<file path="config.mk">
export PLATFORM = ihp-sg13g2
export DESIGN_NAME = clk_switch_ctrl
export DESIGN_NICKNAME = d
export VERILOG_FILES = /design/src/rtl/clk_switch_ctrl.sv
export SDC_FILE = /design/constraint.sdc
export NUM_CORES = 1
export LEC_CHECK = 0
export BUFFER_PORTS_ARGS = -buffer_cell sg13g2_buf_2
export CORE_AREA = 20 20 83 86
export DETAILED_ROUTE_END_ITERATION = 12
export DIE_AREA = 0 0 103 106
export GPL_TIMING_DRIVEN = 0
export PLACE_DENSITY = 0.72
export SLEW_MARGIN = 20
export SYNTH_ARGS = -nofsm -noshare
export SYNTH_HDL_FRONTEND = slang
export SYNTH_SLANG_ARGS = --single-unit
</file>
<file path="constraint.sdc">
create_clock -name clk -period 1.83 [get_ports clk]
set_input_delay 0 -clock clk [delete_from_list [all_inputs] [get_ports clk]]
set_output_delay 0 -clock clk [all_outputs]
set_load 0.03 [all_outputs]
</file>
<file path="src/rtl/clk_switch_ctrl.sv">
// Sequencer for a glitch-free two-source clock mux: arbitrates two requesters,
// drives the mux select and waits for the mux to report the new path before a dwell.
// Optional switch timeout enabled by defining CLK_SW_TIMEOUT_EN.
//
// state    | meaning
// ---------+---------------------------------------------------------------
// IDLE     | waiting for a request; only state with busy=0
// GRANT    | grant pulse visible; sel already driven to the winner's target
// WAIT_ACK | waiting for new-path ack=1 and old-path ack=0
// DWELL    | holding after a completed switch before accepting new requests
// ERR      | switch timed out; sticky err until err_clr
module clk_switch_ctrl #(
  parameter int SYNC_STAGES    = 2,
  parameter int DWELL_CYCLES   = 16,
  parameter int TIMEOUT_CYCLES = 255,
  parameter bit SEL_RESET      = 1'b1
) (
  input  logic       clk,
  input  logic       rst,
  input  logic [1:0] req,
  input  logic [1:0] tgt,
  input  logic       ack_0,
  input  logic       ack_1,
  input  logic       err_clr,
  output logic       sel,
  output logic [1:0] gnt,
  output logic       done,
  output logic       busy,
  output logic       err
);

  localparam int DW = $clog2(DWELL_CYCLES + 1) + 1;

  typedef enum logic [2:0] {
    S_IDLE,
    S_GRANT,
    S_WAIT_ACK,
    S_DWELL,
    S_ERR
  } state_t;

  state_t state, state_nx;
  logic [SYNC_STAGES-1:0] sync_0, sync_1;
  logic a_0, a_1, ack_ok, win;
  logic sel_nx, done_nx, busy_nx, ptr, ptr_nx;
  logic [1:0] gnt_nx;
  logic [DW-1:0] dcnt, dcnt_nx;

  // ack_1 synchronizer resets high because the mux comes out of reset on path 1
  always_ff @(posedge clk) begin
    if (rst) begin
      sync_0 <= '0;
      sync_1 <= '1;
    end else begin
      sync_0[0] <= ack_0;
      sync_1[0] <= ack_1;
      for (int i = 1; i < SYNC_STAGES; i++) begin
        sync_0[i] <= sync_0[i-1];
        sync_1[i] <= sync_1[i-1];
      end
    end
  end

  assign a_0    = sync_0[SYNC_STAGES-1];
  assign a_1    = sync_1[SYNC_STAGES-1];
  assign ack_ok = sel ? (a_1 & ~a_0) : (a_0 & ~a_1);
  assign win    = (req == 2'b11) ? ptr : req[1];

`ifdef CLK_SW_TIMEOUT_EN
  localparam int TW = $clog2(TIMEOUT_CYCLES + 1) + 1;
  logic [TW-1:0] tcnt, tcnt_nx;
  logic err_q, err_nx;

  always_ff @(posedge clk) begin
    if (rst) begin
      tcnt  <= '0;
      err_q <= 1'b0;
    end else begin
      tcnt  <= tcnt_nx;
      err_q <= err_nx;
    end
  end

  assign err = err_q;
`else
  localparam int unused_timeout = TIMEOUT_CYCLES;
  assign err = 1'b0;
`endif

  always_ff @(posedge clk) begin
    if (rst) begin
      state <= S_IDLE;
      sel   <= SEL_RESET;
      gnt   <= 2'b00;
      done  <= 1'b0;
      busy  <= 1'b0;
      ptr   <= 1'b0;
      dcnt  <= '0;
    end else begin
      state <= state_nx;
      sel   <= sel_nx;
      gnt   <= gnt_nx;
      done  <= done_nx;
      busy  <= busy_nx;
      ptr   <= ptr_nx;
      dcnt  <= dcnt_nx;
    end
  end

  always_comb begin
    state_nx = state;
    sel_nx   = sel;
    gnt_nx   = 2'b00;
    done_nx  = 1'b0;
    ptr_nx   = ptr;
    dcnt_nx  = dcnt;
`ifdef CLK_SW_TIMEOUT_EN
    tcnt_nx  = tcnt;
    err_nx   = err_q;
`endif
    case (state)
      S_IDLE: begin
        if (|req) begin
          state_nx = S_GRANT;
          gnt_nx   = win ? 2'b10 : 2'b01;
          ptr_nx   = ~win;
          if (tgt[win] == sel) done_nx = 1'b1;
          else                 sel_nx  = tgt[win];
        end
      end
      // done already high here means no switch was needed
      S_GRANT: begin
        if (done) begin
          state_nx = S_IDLE;
        end else begin
          state_nx = S_WAIT_ACK;
`ifdef CLK_SW_TIMEOUT_EN
          tcnt_nx  = '0;
`endif
        end
      end
      S_WAIT_ACK: begin
        if (ack_ok) begin
          state_nx = S_DWELL;
          dcnt_nx  = '0;
          if (DWELL_CYCLES == 0) done_nx = 1'b1;
        end
`ifdef CLK_SW_TIMEOUT_EN
        else if (int'(tcnt) + 1 >= TIMEOUT_CYCLES) begin
          state_nx = S_ERR;
          err_nx   = 1'b1;
        end else begin
          tcnt_nx = tcnt + 1'b1;
        end
`endif
      end
      S_DWELL: begin
        if (done) begin
          state_nx = S_IDLE;
        end else begin
          dcnt_nx = dcnt + 1'b1;
          if (dcnt_nx == DW'(DWELL_CYCLES)) done_nx = 1'b1;
        end
      end
      S_ERR: begin
        if (err_clr) begin
          state_nx = S_IDLE;
`ifdef CLK_SW_TIMEOUT_EN
          err_nx   = 1'b0;
`endif
        end
      end
      default: state_nx = S_IDLE;
    endcase
    busy_nx = (state_nx != S_IDLE);
  end

endmodule

</file>
==> results.yml, run 1 <==
floorplanning:
  taps: 0
  die_h_microns: 106
  rows: 16
  start_util_pct: 44.8
  core_area_sq_um: 3770
  die_area_sq_um: 10900
  io_pins: 15
  dieWidth_microns: 103
sta:
  worst_pin_slew_ns: 0.216
  drv_fanout: 0
  clock.fmax_mhz: 940
  relSlewSlack_pct: 91.4
  final_hold_viol_count: 0
  tns_ns: 0
  drv_slew: 0
  min_period_ns: 1.06
  finalCritPeriodShare_pct: 58.1
  setup_viol: 0
  rsz0062_at_grt: "no"
  fin_worst_skew_ns: 0.00665
  fin_worst_hold_slack_ns: 0.124
worst_setup_path:
  r2r_end: "dcnt[3]$_SDFFE_PP0P_"
  cp-endpoint: "dcnt[3]$_SDFFE_PP0P_"
  endpoint_kind: "flop"
  worstSetupStartpoint: "state[1]$_SDFF_PP0_"
  worstPathRequired_ns: 1.90
  r2r_cells: 5
  critPathMaxFanout: 6
  crit_arrival_ns: 1.14
  start_kind: "flop"
  critPathKind: "flop to flop"
  r2r_setup_slack_ns: 0.77
  r2r-start: "state[1]$_SDFF_PP0_"
clock_network:
  worstSkewPairLatency_ns: 0.19
  clock_sinks: 19
  root_buffer: "buf_2"
  path_clk_slew_ns: 0.06
  h-tree-depth: 2
  cts_setup_buffers: 0
  cts_resized: 0
  tritoncts: "done"
  clockBufferDepth: 2
  numCtsBuffers: 5
synthesis:
  syn-mean-instance-area_sq_um: 16.9
  yosysMostFrequentCell: "dfrbpq_1"
  ys_seq_area_share_pct: 55.1
  synth_flop_cell: "dfrbpq_1"
  synth_comb_area_leader: "simple AND/OR/NAND/NOR gates"
  synth_mux_area_share_pct: 1.07
  synthCells: 100
  synth_seq_cells: 19
  yosysTopAreaCell: "dfrbpq_1"
  netlist_top_cells_area: "dfrbpq_1 55%, nor3_1 4.3%, and2_1 3.8%"
  ys_top_cells_by_count: "19 x dfrbpq_1, 8 x inv_1, 8 x nor3_1"
  synth_cell_types: 28
  synth_area_sq_um: 1690
  synth_compound_area_share_pct: 6.55
  yosys_warnings: 1
  synth-simple-area-share_pct: 26.9
  yosys.area.top_type_share_pct: 55.1
  yosys.area_share.xor_xnor_pct: 5.16
place:
  gp_congestion: 0.473
  hpwl_microns: 1870
  placed_cell_area_sq_um: 1950
  portBuffers: 13
routing:
  num_vias: 712
  dr.pass1.iters: 4
  route.detailed.drc: 0
  routedWlPerCell_microns: 17.1
  viasPerCell: 4.98
  drtAntennaViolNets: 0
  drt_iter0_drc: 51
  wl_microns: 2450
grt:
  grt_pass1_vias: 736
  grt_overflow: 0
  antenna_found_initial: 0
  grt_start_max_net_pins: 9
  grt_pass1_wl_microns: 4150
  grtUsageTotal_pct: 3.66
finish:
  n_antenna_cell: 0
  syn2layout_area_growth_pct: 23.0
  drive_above_1_share_pct: 14.0
  fin_area_sq_um: 2080
  utilization_pct: 55.0
  nets: 153
  multiInputGateArea_sq_um: 670
  fillCellCount: 204
  seq_area_sq_um: 931
hold_path:
  hold_depth: 4
  hold_path_class: "input pin to flop"
pwr:
  power_density_nw_per_um2: 409
  p_sw_uw: 155
  p_sw_share_pct: 18.3
  pwr-share-seq_pct: 70.4
  max-vdd-ir-drop_uv: 3480
  combinationalPowerShare_pct: 13.1
  leakage_uw: 0.117
  clkPwrFrac_pct: 16.5
  total_power_uw: 849
  internal-power_uw: 693
job:
  maxCapViolations: 0
run_status:
  status: "finished clean"
-- metal layers --
layer / part of all wire, % / wire length (microns) / track usage [%]
Metal4: 3.8 / 92 / 0
Metal3: 43 / 1050 / 5.86
Metal5: 0 / 0 / 0
Metal2: 53 / 1300 / 9.29
-- power by group through the flow --
stage	logic, uW	registers (uW)	clock network, uW
floorplan	66.4	614	0
global placement	102	606	0
detailed placement	104	606	0
CTS	111	597	146
global route	123	599	161
finish	111	597	140
-- through the flow --
stage | worst slack [ns] | std cells
final | 0.767 | 143
after global placement | 0.819 | 131
after floorplan | 0.797 | 118
after global routing | 0.668 | 143
after detailed placement | 0.793 | 132
after CTS | 0.759 | 143
-- kinds of logic after synthesis --
kind of cell	count (synthesis)
compound gates	11
flops	19
xor+xnor	6
buf+inv	12
other cells	2
simple gates	49
mux	1
-- how the worst min path moves through the flow --
stage                                      to    start
final                       gnt[1]$_SDFF_PP0_   req[0]
after global routing        gnt[1]$_SDFF_PP0_   req[0]
after CTS                   gnt[1]$_SDFF_PP0_   req[0]
after detailed placement  state[2]$_SDFF_PP0_  err_clr
after global placement    state[2]$_SDFF_PP0_  err_clr
after floorplan           state[2]$_SDFF_PP0_  err_clr
-- layout by cell type (no fill, tap or decap) --
cell type and count:
nor3_1 8, xor2_1 3, inv_1 9, and4_1 1, and2_1 7, nand2_1 5
dlygate4sd3_1 5, nor4_1 1, o21ai_1 5, or3_1 2, nand3_1 1, nand4_1 2
buf_1 4, a221oi_1 1, nor2_1 6, or2_1 3, tiehi 19, nand2b_1 3
xnor2_1 3, and3_1 2, nor2b_2 1, dfrbpq_1 19, mux2_1 1, a21o_1 1
a22oi_1 1, a21oi_1 3, tielo 1, buf_2 19, nor2b_1 7
-- state kept, by name, summed over array words and instances, names as in the netlist --
name / cells
sync_1: 2
state: 3
sync_0: 2
dcnt: 6
busy: 1
done: 1
ptr: 1
sel: 1
gnt: 2
-- layout make-up --
| class | instances | area share [%] |
|---|---|---|
| Clock buffer | 5 | 2.18 |
| Clock inverter | 1 | 0.262 |
| Multi-Input combinational cell | 67 | 32.2 |
| Sequential cell | 19 | 44.8 |
| Inverter | 8 | 2.10 |
| Tie cell | 20 | 6.99 |
| Buffer | 4 | 1.48 |
| Timing Repair Buffer | 19 | 9.96 |
-- critical path, stage by stage (launching register included) --
cell and delay (ns):
dfrbpq_1 0.23, nor2b_2 0.17, nand4_1 0.17, nor3_1 0.14, xor2_1 0.14, and2_1 0.10
-- repair_timing --
item,CTS,global route
setup endpoints to repair,0,0
hold buffers,5,0
endpoints found under the hold margin,6,0
Note: power is estimated with default switching activity, not from simulation.
==> run 2: changes to the inputs <==
Clock period 1.83 ns to 1.02 ns, I/O delays scaled along.
==> run 2 against run 1 <==
  * Utilization up 1.6 points
  * Largest power group unchanged
  * Critical path depth up 1
  * Via count up 1.1%
  * Highest routed layer unchanged
  * Sequential share of layout area down 0.95 points
  * Worst setup slack worse by 0.74 ns
  * First-iteration DRC count up 25%
  * Clock skew up 0.0051 ns
  * Maximum frequency up 6.8%
  * Critical path type unchanged
  * Register-to-register slack worse by 0.74 ns
==> results.yml, run 2 (same netlist as run 1, synthesis figures left out) <==
run_status:
  status: "finished clean"
grt:
  grt_pass1_wl_microns: 4100
  grt_pass1_vias: 690
  grtUsageTotal_pct: 3.58
  grt_overflow: 0
  grt_start_max_net_pins: 9
  antenna_found_initial: 0
pwr:
  power_density_nw_per_um2: 734
  internal-power_uw: 1280
  pwr-share-seq_pct: 68.5
  p_sw_uw: 294
  clkPwrFrac_pct: 18.0
  max-vdd-ir-drop_uv: 7210
  p_sw_share_pct: 18.7
  leakage_uw: 0.113
  combinationalPowerShare_pct: 13.6
sta:
  fin_worst_hold_slack_ns: 0.00660
  rsz0062_at_grt: "yes"
  fin_worst_skew_ns: 0.0117
  min_period_ns: 0.996
  relSlewSlack_pct: 91.9
  setup_viol: 0
  finalCritPeriodShare_pct: 97.6
  final_hold_viol_count: 0
  worst_pin_slew_ns: 0.202
  clock.fmax_mhz: 1000
  drv_fanout: 0
  drv_slew: 0
floorplanning:
  core_area_sq_um: 3770
  dieWidth_microns: 103
  rows: 16
  die_h_microns: 106
  die_area_sq_um: 10900
  io_pins: 15
  taps: 0
  start_util_pct: 44.8
clock_network:
  h-tree-depth: 2
  clockBufferDepth: 2
  clock_sinks: 19
  tritoncts: "done"
  numCtsBuffers: 5
  path_clk_slew_ns: 0.06
  root_buffer: "buf_2"
  worstSkewPairLatency_ns: 0.19
worst_setup_path:
  critPathMaxFanout: 7
  critPathKind: "flop to flop"
  worstPathRequired_ns: 1.09
  r2r_setup_slack_ns: 0.02
  start_kind: "flop"
  crit_arrival_ns: 1.07
  endpoint_kind: "flop"
routing:
  dr.pass1.iters: 4
  wl_microns: 2590
  routedWlPerCell_microns: 17.4
  route.detailed.drc: 0
  num_vias: 720
  drt_iter0_drc: 64
  drtAntennaViolNets: 0
  viasPerCell: 4.83
finish:
  stdcell_count: 149
  n_antenna_cell: 0
  layout_common_cells: "20 x buf_2, 19 x tiehi, 15 x dfrbpq_1"
  nets: 157
  syn2layout_area_growth_pct: 26.6
  final_common_cell: "buf_2"
  largest_reg_flops: 6
  top_regs: "dcnt x6, state x3"
  drive_above_1_share_pct: 18.8
  regMostFlops: "dcnt"
place:
  portBuffers: 13
  placed_cells: 132
  gp_congestion: 0.473
  hpwl_microns: 1970
hold_path:
  hold_path_class: "input pin to flop"
job:
  maxCapViolations: 0
-- run 2: changes by cell type in the layout (fill, tap and decap cells not counted) --
cell           delta
nor2b_1           -1
nor2b_2           +1
dfrbpq_1          -4
buf_2             +1
dlygate4sd3_1     -1
nor3_1            -2
dfrbpq_2          +4
nor3_2            +2
buf_1             +6
-- run 2: path summary, 6_finish.rpt --
path | start | endpoint | cells after the start
hold reg to reg | sync_0[0]$_SDFF_PP0_ | sync_0[1]$_SDFF_PP0_ | 1
setup / recovery | sel$_SDFFE_PP1P_ | dcnt[1]$_SDFFE_PP0P_ | 6
setup reg to reg | sel$_SDFFE_PP1P_ | dcnt[1]$_SDFFE_PP0P_ | 6
hold / removal | rst | done$_SDFF_PP0_ | 4
-- run 2: area by class of cell --
class	instances	area (sq um)
Tie cell	20	145
Timing Repair Buffer	23	227
Buffer	4	32.7
Fill cell	208	1630
Multi-Input combinational cell	67	688
Inverter	8	43.5
Sequential cell	19	938
Clock buffer	7	59.9
Clock inverter	1	5.44
-- run 2: worst max-delay path: stages (launching register included) --
cell and delay, ns:
dfrbpq_2 0.21, nor2b_1 0.10, a221oi_1 0.08, buf_2 0.13, nor3_1 0.13, xor2_1 0.13
and2_1 0.10
-- run 2: timing repair --
action,CTS,global route
endpoints found under the setup margin,1,6
pin swaps,1,5
endpoints found under the hold margin,4,0
resized for setup,1,6
setup buffers,0,5
hold buffers,4,0
-- run 2: power by group through the flow --
stage          combinational (uW)  clock, uW  sequential, uW
6_report                      213        282            1070
5_1_grt                       235        327            1080
4_1_cts                       199        293            1070
3_3_place_gp                  183          0            1090
2_1_floorplan                 119          0            1100
3_5_place_dp                  189          0            1090
-- run 2: through the flow --
stage	util (%)	setup TNS [ns]	total power, uW	area, sq um	setup WS [ns]
floorplan	-	0	1220	1820	0.0541
global route	56.7	-0.150	1640	2140	-0.0404
detailed placement	51.6	-0.0314	1280	1950	-0.0314
finish	56.7	0	1570	2140	0.0242
global placement	51.4	0	1270	1940	0.00929
CTS	55.2	0	1560	2080	0.000393
-- run 2: metal layers --
metal	wire, microns	vias to the layer above	global-route usage [%]
Metal3	1010	16	4.71
Metal2	1510	285	10.5
Metal5	0	-	0
Metal1	-	419	-
Metal4	70	0	0
==> run 3: changes to the inputs <==
Settings changed: CORE_AREA 20 20 83 86 to unset, CORE_MARGIN set to 30, CORE_UTILIZATION set to 35, DIE_AREA 0 0 103 106 to unset, PLACE_DENSITY 0.72 to 0.61.
==> run 3 against run 2 <==
  * Critical path depth rose by 1
  * Maximum frequency down 1.4%
  * Largest cell class unchanged
  * Hold slack improved by 0.10 ns
  * Wire length is 12% higher
  * Global-route usage down 1.0 points
  * Non-clock buffer count rose by 1
  * Clock skew shrank 0.0048 ns
  * Total power rose by 0.44%
  * Utilization down 11 points
  * Flip-flop and latch count unchanged
  * Via count grew 1.3%
  * Sequential share of layout area decreased by 0.68 points
==> results.yml, run 3 (same netlist as run 1, synthesis figures left out) <==
place:
  place_ws_ns: 0.0138
  portBuffers: 13
  hpwl_microns: 2060
  placed_cell_area_sq_um: 1950
  gp_congestion: 0.480
  placed_cells: 132
clock_network:
  path_clk_slew_ns: 0.06
  worstSkewPairLatency_ns: 0.19
  tritoncts: "done"
  numCtsBuffers: 5
  clock_sinks: 19
  h-tree-depth: 2
  root_buffer: "buf_2"
  clockBufferDepth: 2
finish:
  nets: 158
  top_regs: "dcnt x6, state x3"
  utilization_pct: 46.0
  fin_area_sq_um: 2160
  drive_above_1_share_pct: 18.7
  stdcell_count: 150
  largest_reg_flops: 6
  regMostFlops: "dcnt"
  syn2layout_area_growth_pct: 28.1
  final_common_cell: "buf_2"
  layout_common_cells: "20 x buf_2, 19 x tiehi, 17 x dfrbpq_1"
  n_antenna_cell: 0
worst_setup_path:
  endpoint_kind: "flop"
  critPathKind: "flop to flop"
  slowest_stage: "dfrbpq_2"
  worstPathRequired_ns: 1.10
  r2r_setup_slack_ns: 0.01
  crit_path_max_incr_delay_ns: 0.21
  start_kind: "flop"
  crit_arrival_ns: 1.09
  critPathMaxFanout: 7
  path_cells: "inv_1, a221oi_1, buf_2, buf_1, nor2_1, xnor2_1, and2_1"
routing:
  drtAntennaViolNets: 0
  routedWlPerCell_microns: 19.3
  wl_microns: 2890
  viasPerCell: 4.86
  dr.pass1.iters: 4
  route.detailed.drc: 0
  num_vias: 729
  drt_iter0_drc: 33
pwr:
  power_density_nw_per_um2: 729
  max-vdd-ir-drop_uv: 3870
  leakage_uw: 0.167
grt:
  grt_pass1_vias: 717
  grt_start_max_net_pins: 9
  antenna_found_initial: 0
  grt_pass1_wl_microns: 4340
  grt_overflow: 0
  grtUsageTotal_pct: 2.56
floorplanning:
  io_pins: 15
  rows: 18
  start_util_pct: 35.9
  taps: 0
  core_area_sq_um: 4700
  die_area_sq_um: 16800
  dieWidth_microns: 129
  die_h_microns: 129
sta:
  final_hold_viol_count: 0
  fin_worst_skew_ns: 0.00693
  drv_slew: 0
  rsz0062_at_grt: "yes"
  finalCritPeriodShare_pct: 99.0
  drv_fanout: 0
  worst_pin_slew_ns: 0.171
  setup_viol: 0
  finalWorstSetupSlack_ns: 0.0103
  relSlewSlack_pct: 93.2
  min_period_ns: 1.01
  clock.fmax_mhz: 990
  fin_worst_hold_slack_ns: 0.107
job:
  maxCapViolations: 0
run_status:
  status: "finished clean"
hold_path:
  hold_path_class: "input pin to flop"
==> run 3: cell count changes in the layout (fill, tap and decap cells not counted) <==
cell and change:
a21oi_2 +1, nor3_2 +1, nor3_1 -1, dfrbpq_2 -2
dlygate4sd3_1 +1, a21oi_1 -1, dfrbpq_1 +2
==> run 3: layout make-up <==
class	instances	area, sq um
multi-input combinational	67	700
inverter	8	43.5
sequential	19	934
timing repair buffer	24	245
clock inverter	1	5.44
clock buffer	7	59.9
buffer	4	30.8
fill	294	2540
tie	20	145
==> run 3: layer usage <==
layer,wire [microns],vias to the layer above,track usage (%)
Metal5,0,-,0
Metal4,119,0,0
Metal3,1170,19,3.82
Metal2,1600,289,6.78
Metal1,-,421,-
==> run 3: power breakdown <==
| part | switching, uW | internal (uW) | total [uW] |
|---|---|---|---|
| registers | 22.8 | 1050 | 1070 |
| clock network | 157 | 122 | 279 |
| logic | 121 | 103 | 224 |
==> run 3: path summary, 6_finish.rpt <==
kind | from | endpoint | depth (start not counted)
min | req[0] | gnt[1]$_SDFF_PP0_ | 4
max reg2reg | sel$_SDFFE_PP1P_ | dcnt[2]$_SDFFE_PP0P_ | 7
min reg2reg | sync_0[0]$_SDFF_PP0_ | sync_0[1]$_SDFF_PP0_ | 1
max | sel$_SDFFE_PP1P_ | dcnt[2]$_SDFFE_PP0P_ | 7
==> run 3: worst max-delay path: cells and delay by family, from the launching register on <==
family | cells | cell delay (ns)
buffers and inverters | 3 | 0.33
DFF | 1 | 0.21
AOI/OAI and AO/OA | 1 | 0.15
and+or+nand+nor | 2 | 0.14
xor gates and xnor gates | 1 | 0.08
==> run 3: through the flow <==
step	setup TNS (ns)	total power, uW
after floorplan	0	1220
after global placement	0	1280
after detailed placement	0	1280
after CTS	-0.00805	1570
after global routing	-0.323	1640
final	0	1580
==> run 3: what timing repair did <==
| item | in CTS | in global routing |
|---|---|---|
| endpoints found under the setup margin | 3 | 8 |
| hold buffers | 5 | 0 |
| resized for setup | 0 | 6 |
| pin swaps | 0 | 8 |
| endpoints found under the hold margin | 6 | 0 |
| setup buffers | 1 | 4 |
